$ cat config.mk
export PLATFORM = ihp-sg13g2
export DESIGN_NAME = ram_sdp_init
export DESIGN_NICKNAME = d
export VERILOG_FILES = /design/src/rtl/ram_sdp_init.sv
export SDC_FILE = /design/constraint.sdc
export NUM_CORES = 1
export LEC_CHECK = 0
export BUFFER_PORTS_ARGS = -buffer_cell sg13g2_buf_4
export CAP_MARGIN = 20
export CORE_UTILIZATION = 45
export DETAILED_ROUTE_END_ITERATION = 16
export PLACE_DENSITY = 0.71
export REMOVE_ABC_BUFFERS = 1
export SYNTH_ARGS = -nofsm -noshare
export SYNTH_HDL_FRONTEND = slang
export SYNTH_SLANG_ARGS = --single-unit
$ cat constraint.sdc
create_clock -name clk -period 1.6 [get_ports clk]
set_input_delay 0.32 -clock clk [delete_from_list [all_inputs] [get_ports clk]]
set_output_delay 0.32 -clock clk [all_outputs]
set_load 0.05 [all_outputs]
$ cat src/rtl/ram_sdp_init.sv
// Simple-dual-port RAM with byte-enable writes, 1- or 2-cycle registered reads,
// write-first forwarding, and a post-reset init sweep signalled by init_done.
module ram_sdp_init #(
    parameter int unsigned                 DATA_WIDTH = 32,
    parameter int unsigned                 ADDR_WIDTH = 4,
    parameter int unsigned                 DEPTH      = 16,
    parameter int unsigned                 RD_LATENCY = 1,
    parameter logic [DATA_WIDTH-1:0]       INIT_VALUE = '0
) (
    input  logic                    clk,
    input  logic                    rst,
    input  logic                    wr_enb,
    input  logic [ADDR_WIDTH-1:0]   wr_addr,
    input  logic [DATA_WIDTH-1:0]   wr_data,
    input  logic [DATA_WIDTH/8-1:0] wr_be,
    input  logic                    rd_enb,
    input  logic [ADDR_WIDTH-1:0]   rd_addr,
    output logic [DATA_WIDTH-1:0]   rd_data,
    output logic                    rd_valid,
    output logic                    init_done,
    output logic                    access_err
);

    localparam int unsigned           NB        = DATA_WIDTH / 8;
    localparam logic [ADDR_WIDTH:0]   DEPTH_W   = (ADDR_WIDTH + 1)'(DEPTH);
    localparam logic [ADDR_WIDTH-1:0] LAST_ADDR = ADDR_WIDTH'(DEPTH - 1);

    generate
        if (DATA_WIDTH % 8 != 0) begin : g_chk_dw
            $error("ram_sdp_init: DATA_WIDTH must be a multiple of 8");
        end
        if (DEPTH > (2 ** ADDR_WIDTH)) begin : g_chk_depth
            $error("ram_sdp_init: DEPTH exceeds 2**ADDR_WIDTH");
        end
        if (RD_LATENCY != 1 && RD_LATENCY != 2) begin : g_chk_lat
            $error("ram_sdp_init: RD_LATENCY must be 1 or 2");
        end
    endgenerate

    typedef enum logic {S_INIT, S_READY} state_t;

    state_t                  state;
    logic [ADDR_WIDTH-1:0]   init_cnt;
    logic [DATA_WIDTH-1:0]   mem [DEPTH];

    logic                    wr_oor;
    logic                    rd_oor;
    logic                    wr_fire;
    logic                    rd_fire;
    logic                    err_next;
    logic [DATA_WIDTH-1:0]   rd_word;

    logic                    p1_valid;
    logic [DATA_WIDTH-1:0]   p1_data;

    assign wr_oor  = {1'b0, wr_addr} >= DEPTH_W;
    assign rd_oor  = {1'b0, rd_addr} >= DEPTH_W;
    assign wr_fire = (state == S_READY) && wr_enb && !wr_oor;
    assign rd_fire = (state == S_READY) && rd_enb;

    // Any request during the sweep is dropped and flagged; both ports share one pulse.
    assign err_next = (state == S_INIT) ? (wr_enb || rd_enb)
                                        : ((wr_enb && wr_oor) || (rd_enb && rd_oor));

    // Write-first: enabled bytes of a colliding write override the stored word.
    always_comb begin
        rd_word = '0;
        if (!rd_oor) begin
            rd_word = mem[rd_addr];
            if (wr_fire && (wr_addr == rd_addr)) begin
                for (int unsigned i = 0; i < NB; i++) begin
                    if (wr_be[i]) rd_word[8*i +: 8] = wr_data[8*i +: 8];
                end
            end
        end
    end

    always_ff @(posedge clk) begin
        if (state == S_INIT) begin
            mem[init_cnt] <= INIT_VALUE;
        end else if (wr_fire) begin
            for (int unsigned i = 0; i < NB; i++) begin
                if (wr_be[i]) mem[wr_addr][8*i +: 8] <= wr_data[8*i +: 8];
            end
        end
    end

    always_ff @(posedge clk or posedge rst) begin
        if (rst) begin
            state      <= S_INIT;
            init_cnt   <= '0;
            init_done  <= 1'b0;
            access_err <= 1'b0;
            p1_valid   <= 1'b0;
            p1_data    <= '0;
        end else begin
            access_err <= err_next;
            p1_valid   <= rd_fire;
            if (rd_fire) p1_data <= rd_word;
            case (state)
                S_INIT: begin
                    if (init_cnt == LAST_ADDR) begin
                        state     <= S_READY;
                        init_done <= 1'b1;
                    end else begin
                        init_cnt <= init_cnt + 1'b1;
                    end
                end
                default: state <= S_READY;
            endcase
        end
    end

    generate
        if (RD_LATENCY == 2) begin : g_lat2
            logic                  p2_valid;
            logic [DATA_WIDTH-1:0] p2_data;

            always_ff @(posedge clk or posedge rst) begin
                if (rst) begin
                    p2_valid <= 1'b0;
                    p2_data  <= '0;
                end else begin
                    p2_valid <= p1_valid;
                    if (p1_valid) p2_data <= p1_data;
                end
            end

            assign rd_data  = p2_data;
            assign rd_valid = p2_valid;
        end else begin : g_lat1
            assign rd_data  = p1_data;
            assign rd_valid = p1_valid;
        end
    endgenerate

endmodule

==> out/results.ini, run 1 <==
[route]
drcViolationCount=0
metal3_length_um=40700
drtPass1Iterations=7
wirelength_um=90500
drtIter0Drc=675
vias=15557
vias_per_cell=6.14
wl_per_cell_um=35.7
top_layer_used=Metal5
drt-metal2-wl_um=47900
metal4_length_um=1680
final_antenna_net_count=0

[critical_path]
cp_data_arrival_time_ns=1.70
crit_required_ns=1.81
rrSetupSlack_ns=0.18
reg2regPathDepth=8
rr_endpoint=mem[3][14]
r2r_start=state
cp-start-kind=input pin
end_kind=register
path_class=input pin to register
path_max_fanout=8

[clock_tree]
clk_latency_ns=0.34
cts_buffers=86
clk_pin_slew_ns=0.02
max-clock-path-buffers=3
cts.repair.resized=0
cts_tree=built
htreeDepth=4
holdBufCountCts=0
clock_sinks=552
cts_setup_buffers=0
cts-root-buf=buf_16

[placed_design]
dp_hpwl_um=65700
portBuffers=82
gp_congestion=0.473
placement.cell_area_um2=54100

[synth]
ys_seq_area_share_pct=54.8
synth_top_area_share_pct=54.8
synthFlopType=dfrbpq_1
syn_area_um2=49300
ys_seq_elements=552
synthCells=1797
synth_cell_types=31
syn_avg_cell_area_um2=27.5
synth_area_leader_cell=dfrbpq_1
yosysWarnings=1
ys_top_cells_by_area=dfrbpq_1 (55%), mux2_1 (18%), mux4_1 (9.9%)

[grt]
grt_pass1_wl_um=136000
track_usage_pct=8.84
overflow=0
grt_pass1_vias=17313
grt_max_degree=17
antenna_found_initial=1

[floorplan]
die_h_um=366
core_area_um2=109000
core.rowCount=87
ios=83
initial_core_util_pct=45.4
fp.dieW_um=366
tap_cells=0
dieArea_um2=134000

[run]
cap_violations=0

[sta]
skew_ns=0.00746
hold_viol=0
worst_pin_slew_ns=0.355
max-slew-margin-rel_pct=85.8
period_needed_ns=1.49
setup_violations=0
grt_setup_unrepaired=false
period_share_pct=93.2
finalMaxSlewViolations=0
fanout_violations=1
fmax_mhz=670

[finish]
layout_common_cells=dfrbpq_1 (552), tiehi (512), mux2_1 (488)
insertedDiodeCount=0
nets=2574
synthToLayoutAreaGrowth_pct=18.7
finalInstanceArea_um2=58500
utilization_pct=53.8
layout-drive-gt1-share_pct=18.5
final_common_cell=dfrbpq_1

[hold_path]
hold_class=input pin to register
min_to=rd_data[18]
min_from=wr_data[18]
hold_path_depth=3

[pwr]
finalPower_mw=35.4
power_density_nw_per_um2=605
p_leak_nw=3620
ir_worst_vdd_mv=15.5

[run_status]
outcome=finished with violations
violations=fanout limit

-- worst max-delay path: stages --
cell	delay, ns
buf_4	0.10
buf_4	0.12
buf_1	0.27
buf_2	0.26
buf_1	0.14
mux4_1	0.15
a22oi_1	0.13
a21o_1	0.14
a22oi_1	0.06
-- kinds of logic (layout without fill, tap and decap cells) --
family	count (synthesis)	in the layout	synth area share, %
and+or+nand+nor	162	162	3.28
other	1	512	0.0147
muxes	656	656	29.5
xor gates and xnor gates	6	6	0.177
DFF	552	552	54.8
AOI/OAI and AO/OA	167	167	3.67
buffers and inverters	253	480	8.58
-- stage by stage --
step,std cells,hold WS (ns),TNS [ns],setup slack [ns]
final,2535,0.190,0,0.108
after global routing,2535,0.137,0,0.0537
after CTS,2535,0.129,0,0.132
after detailed placement,2438,0.291,-2.03,-0.205
after global placement,2437,0.287,0,0.00994
after floorplan,2091,0.299,-66.61,-0.242
-- metal layers --
metal,vias up,track usage (%)
Metal2,7258,21.0
Metal1,8056,-
Metal5,-,0.0692
Metal4,11,0.154
Metal3,232,14.6
-- how the worst max path moves through the flow --
stage	from	end	cells past startpoint
after floorplan	wr_enb	mem[0][16]	5
after global placement	wr_enb	mem[3][11]	9
after detailed placement	rd_addr[0]	rd_data[26]	9
after CTS	rd_addr[0]	rd_data[26]	9
after global routing	rd_addr[0]	rd_data[26]	9
final	rd_addr[0]	rd_data[26]	9
-- synthesized netlist by cell type, types with 6 or more instances --
master,count
dfrbpq_1,552
mux2_1,488
mux4_1,128
buf_8,120
a22oi_1,96
nor2_2,61
buf_4,49
mux2_2,40
a21oi_1,37
buf_2,37
and2_1,36
inv_1,35
a21o_1,34
nand2_1,21
buf_1,9
nor2b_1,8
nor2_1,7
nor2b_2,7
nand3_1,6
-- final cells by class --
type                       count  area [um^2]
sequential                   552        27000
tie                          512         3720
multi-input combinational    991        18000
inverter                      36          198
timing repair buffer         347         5140
fill                        5414        50200
clock buffer                  97         4400
-- registers in the layout, indices dropped and copies added (netlist names) --
register and count:
init_cnt 4, mem 512, rd_data 32, state 1, access_err 1, init_done 1, rd_valid 1
-- power breakdown --
part | internal (mW) | switching [mW]
combinational | 1.23 | 1.04
sequential | 19.8 | 0.286
clock | 8.79 | 4.29
(Power assumes the default switching activity.)
==> run 2, diff against run 1 <==
SETUP_SLACK_MARGIN = 0.15   (was unset)
==> out/results.ini, run 2 (synthesis results as in run 1) <==
[finish]
multi_input_area_um2=18000  ; unchanged
nets=2576  ; +0.078%
n_fill_cell=5413  ; -0.018%
seqCellArea_um2=27000  ; unchanged
insertedDiodeCount=0  ; unchanged
largest_reg_flops=512  ; unchanged
registers.top_by_ff_count=mem
final_common_cell=dfrbpq_1
layout_common_cells=dfrbpq_1 (552), tiehi (512), mux2_1 (488)
synthToLayoutAreaGrowth_pct=18.8  ; about the same
finalInstanceArea_um2=58600  ; about the same
layout-drive-gt1-share_pct=18.6  ; +0.10 points

[sta]
finalMaxSlewViolations=0  ; unchanged
fmax_mhz=735  ; +9.6%
worst_pin_slew_ns=0.368  ; +0.0130 ns
max-slew-margin-rel_pct=85.3  ; -0.52 points
skew_ns=0.00746  ; +0.00000133 ns
fanout_violations=1  ; unchanged
period_share_pct=85.1  ; -8.2 points
worst_slack_ns=0.239  ; +0.130 ns
grt_setup_unrepaired=false
holdWs_ns=0.190  ; +0.000195 ns
setup_violations=0  ; unchanged
period_needed_ns=1.36  ; -0.130 ns
hold_viol=0  ; unchanged

[critical_path]
reg2regPathDepth=6  ; -2
rr_endpoint=mem[10][28]
path_class=input pin to register
slowest_delay_ns=0.22  ; -0.05 ns
crit_path_cell_trace=buf_4, buf_4, buf_2, buf_2, buf_1, mux4_1, a22oi_1, a21o_1, a22oi_1
path_buf_inv=5  ; unchanged
crit_required_ns=1.81  ; about the same
path_max_fanout=8  ; unchanged
cp-start-kind=input pin
end_kind=register
r2r_start=state
crit_family=buffers and inverters
rrSetupSlack_ns=0.25  ; +0.07 ns
cp_data_arrival_time_ns=1.57  ; -0.13 ns
slowest_stage=buf_2

[pwr]
ir_worst_vdd_mv=15.5  ; about the same
finalPower_mw=35.4  ; about the same
power_density_nw_per_um2=604  ; about the same
p_leak_nw=3620  ; about the same

[placed_design]
gp_congestion=0.473  ; unchanged
pre_cts_ws_ns=-0.205  ; unchanged
portBuffers=82  ; unchanged
placement.cell_area_um2=54100  ; unchanged
dp_hpwl_um=65700  ; unchanged

[route]
drtIter0Drc=678  ; +0.44%
wirelength_um=90600  ; about the same
metal3_length_um=40800  ; +0.17%
vias_per_cell=6.15  ; +0.24%
wl_per_cell_um=35.7  ; about the same
final_antenna_net_count=0  ; unchanged
metal4_length_um=1620  ; -4.0%
vias=15606  ; +0.31%
drt-metal2-wl_um=48000  ; +0.14%
drcViolationCount=0  ; unchanged
drtPass1Iterations=5  ; -2

[clock_tree]
htreeDepth=4  ; unchanged
clk_pin_slew_ns=0.02  ; about the same
cts_tree=built
max-clock-path-buffers=3  ; unchanged
cts-root-buf=buf_16
clk_latency_ns=0.34  ; about the same
clock_sinks=552  ; unchanged
cts_buffers=86  ; unchanged

[grt]
antenna_found_initial=1  ; unchanged
grt_pass1_wl_um=136000  ; unchanged
overflow=0  ; unchanged
track_usage_pct=8.84  ; unchanged
grt_pass1_vias=17313  ; unchanged
grt_max_degree=17  ; unchanged

[floorplan]
core.rowCount=87  ; unchanged
core_area_um2=109000  ; unchanged
ios=83  ; unchanged
initial_core_util_pct=45.4  ; unchanged
die_h_um=366  ; unchanged
tap_cells=0  ; unchanged
dieArea_um2=134000  ; unchanged
fp.dieW_um=366  ; unchanged

[hold_path]
hold_path_depth=3  ; unchanged
min_from=wr_data[18]
min_to=rd_data[18]
hold_class=input pin to register

[run_status]
outcome=finished with violations
violations=fanout limit

[run]
cap_violations=0  ; unchanged

-- run 2: worst max path at each step --
stage	depth (start not counted)	endpoint	start	slack (ns)
CTS	8	mem[3][14]	state	0.22
floorplan	5	mem[0][16]	wr_enb	-0.24
global placement	9	mem[3][11]	wr_enb	0.01
global route	6	mem[10][28]	state	0.15
finish	9	rd_data[26]	rd_addr[0]	0.24
detailed placement	9	rd_data[26]	rd_addr[0]	-0.20
-- run 2: metrics by stage --
stage,instances,utilization (%),setup TNS (ns)
global route,2537,53.9,0
detailed placement,2438,49.8,-2.03
global placement,2437,49.8,0
floorplan,2091,-,-66.61
CTS,2535,53.8,0
finish,2537,53.9,0
-- run 2: timing repair --
item | 4_1_cts | 5_1_grt
setup buffers | 0 | 2
endpoints found under the setup margin | 1 | 48
cloned | 0 | 0
endpoints found under the hold margin | 0 | 0
hold buffers | 0 | 0
gates resized for setup | 1 | 1
pin swaps | 0 | 2
-- run 2: cell type report --
cell class	instances	share of cell area (%)
repair buffers	349	8.84
flip-flops and latches	552	46.2
inverters	36	0.338
multi-input cells	991	30.8
clock buffers	97	7.51
tie cells	512	6.34
-- run 2: worst reg2reg max path, delay by kind of cell (launching register included) --
family | cells | stage delay [ns]
buffers and inverters | 3 | 0.40
AOI/OAI and AO/OA | 1 | 0.10
muxes | 1 | 0.25
DFF | 1 | 0.18
and+or+nand+nor | 1 | 0.31
-- run 2: per-layer routing --
| metal | track usage [%] | part of all wire [%] | vias to the layer above |
|---|---|---|---|
| Metal1 | - | - | 8060 |
| Metal2 | 21.0 | 53 | 7301 |
| Metal3 | 14.6 | 45 | 238 |
| Metal4 | 0.154 | 1.8 | 7 |
| Metal5 | 0.0692 | 0.22 | - |
-- run 2: power by group --
part / switching, mW / internal [mW]
clock network: 4.29 / 8.79
logic: 1.04 / 1.24
registers: 0.286 / 19.8
total: 5.62 / 29.8
==> run 3, diff against run 2 <==
PLACE_DENSITY = unset   (was 0.71)
==> out/results.ini, run 3 (synthesis results as in run 1) <==
[floorplan]
ios=83  ; unchanged
core.rowCount=87  ; unchanged
tap_cells=0  ; unchanged
fp.dieW_um=366  ; unchanged
initial_core_util_pct=45.4  ; unchanged
dieArea_um2=134000  ; unchanged
core_area_um2=109000  ; unchanged
die_h_um=366  ; unchanged

[clock_tree]
clk_pin_slew_ns=0.03  ; about the same
htreeDepth=4  ; unchanged
clock_sinks=552  ; unchanged
clk_latency_ns=0.34  ; about the same
max-clock-path-buffers=3  ; unchanged
cts_tree=built
holdBufCountCts=0  ; unchanged
cts_buffers=86  ; unchanged
cts-root-buf=buf_16

[sta]
fmax_mhz=727  ; -1.0%
period_needed_ns=1.38  ; +0.0140 ns
fanout_violations=1  ; unchanged
setup_violations=0  ; unchanged
max-slew-margin-rel_pct=83.2  ; -2.2 points
skew_ns=0.00835  ; +0.000891 ns
period_share_pct=86.0  ; +0.88 points
grt_setup_unrepaired=false
holdWs_ns=0.177  ; -0.0132 ns
worst_pin_slew_ns=0.422  ; +0.0545 ns
hold_viol=0  ; unchanged
finalMaxSlewViolations=0  ; unchanged
tns_ns=0  ; unchanged

[critical_path]
path_class=register to register
path_max_fanout=8  ; unchanged
cp-start-kind=register
cp-startpoint=state
rr_endpoint=mem[12][29]
crit_required_ns=1.81  ; about the same
r2r_start=state
cp_data_arrival_time_ns=1.59  ; +0.02 ns
end_kind=register
rrSetupSlack_ns=0.22  ; -0.03 ns
cp-endpoint=mem[12][29]
reg2regPathDepth=6  ; unchanged

[pwr]
power_density_nw_per_um2=603  ; -0.31%
p_clk_share_pct=36.9  ; about the same
p_comb_share_pct=6.4  ; about the same
seqPwrFrac_pct=56.6  ; about the same
p_sw_mw=5.57  ; -0.86%
switching_share_pct=15.7  ; -0.12 points
ir_worst_vdd_mv=14.3  ; -7.8%
p_int_mw=29.8  ; about the same
p_leak_nw=3620  ; about the same

[finish]
synthToLayoutAreaGrowth_pct=19.0
n_fill_cell=5375  ; -0.70%
utilization_pct=54.0  ; +0.12 points
nets=2576  ; unchanged
layout-drive-gt1-share_pct=19.2  ; +0.55 points
largest_reg_flops=512  ; unchanged
insertedDiodeCount=0  ; unchanged
registers.top_by_ff_count=mem
layout_common_cells=dfrbpq_1 (552), tiehi (512), mux2_1 (488)
final_common_cell=dfrbpq_1

[grt]
grt_max_degree=17  ; unchanged
track_usage_pct=8.70  ; -0.14 points
grt_pass1_wl_um=133000  ; -2.2%
overflow=0  ; unchanged
antenna_found_initial=0  ; -1
grt_pass1_vias=17207  ; -0.61%

[route]
vias=15430  ; -1.1%
drtIter0Drc=668  ; -1.5%
drt-metal2-wl_um=46200  ; -3.8%
metal3_length_um=41300  ; +1.3%
wl_per_cell_um=35.1  ; -1.7%
wirelength_um=89000  ; -1.7%
metal4_length_um=1530  ; -5.0%
final_antenna_net_count=0  ; unchanged
drcViolationCount=0  ; unchanged
vias_per_cell=6.08  ; -1.1%
drtPass1Iterations=5  ; unchanged

[placed_design]
gp_congestion=0.458  ; -3.1%
portBuffers=82  ; unchanged
dp_hpwl_um=64800  ; -1.3%

[run_status]
violations=fanout limit
outcome=finished with violations

[run]
cap_violations=0  ; unchanged

[hold_path]
hold_class=input pin to register

==> run 3: critical path, cell delays in order (launching register included) <==
cell	delay, ns
dfrbpq_1	0.20
nand2_2	0.07
nor2_2	0.15
buf_2	0.15
mux2_2	0.20
nor2_2	0.25
mux2_1	0.24
==> run 3: area by class of cell <==
| cell class | instances | area (um^2) | area share [%] |
|---|---|---|---|
| flip-flops and latches | 552 | 27000 | 46.1 |
| multi-input cells | 991 | 18100 | 30.8 |
| clock buffers | 97 | 4400 | 7.49 |
| repair buffers | 349 | 5300 | 9.03 |
| inverters | 36 | 198 | 0.337 |
| tie cells | 512 | 3720 | 6.33 |
==> run 3: per-layer routing <==
metal / track usage, % / vias to the layer above / share of wire [%]
Metal2: 20.4 / 7213 / 52
Metal5: 0 / - / 0.017
Metal1: - / 8047 / -
Metal4: 0.194 / 2 / 1.7
Metal3: 14.7 / 168 / 46
==> run 3: power groups by stage <==
stage          Combinational [mW]  Clock [mW]  Sequential, mW
3_3_place_gp                 2.23           0            20.1
4_1_cts                      2.27        13.2            20.0
6_report                     2.28        13.1            20.0
2_1_floorplan                1.27           0            20.2
5_1_grt                      2.45        13.7            20.1
3_5_place_dp                 2.26           0            20.2
==> run 3: what timing repair did <==
action / in CTS / in global routing
pin swaps: 1 / 1
setup buffers: 2 / 1
setup endpoints to repair: 63 / 28
gates resized for setup: 0 / 5
==> run 3: through the flow <==
step	instance area [um^2]	total power, mW	setup slack, ns	instances
2_1_floorplan	49000	21.5	-0.242	2091
3_3_place_gp	54300	22.4	-0.0736	2437
6_report	58700	35.4	0.225	2537
4_1_cts	58700	35.5	0.215	2536
3_5_place_dp	54300	22.4	-0.0787	2437
5_1_grt	58700	36.2	0.153	2537
==> run 3: worst min path at each step <==
stage	start	to	slack [ns]	depth (start not counted)
floorplan	mem[12][0]	mem[12][0]	0.30	1
global placement	rd_data[19]	rd_data[19]	0.29	2
detailed placement	rd_data[15]	rd_data[15]	0.29	2
CTS	wr_data[5]	rd_data[5]	0.12	3
global route	wr_data[12]	rd_data[12]	0.10	3
finish	rd_enb	access_err	0.18	3
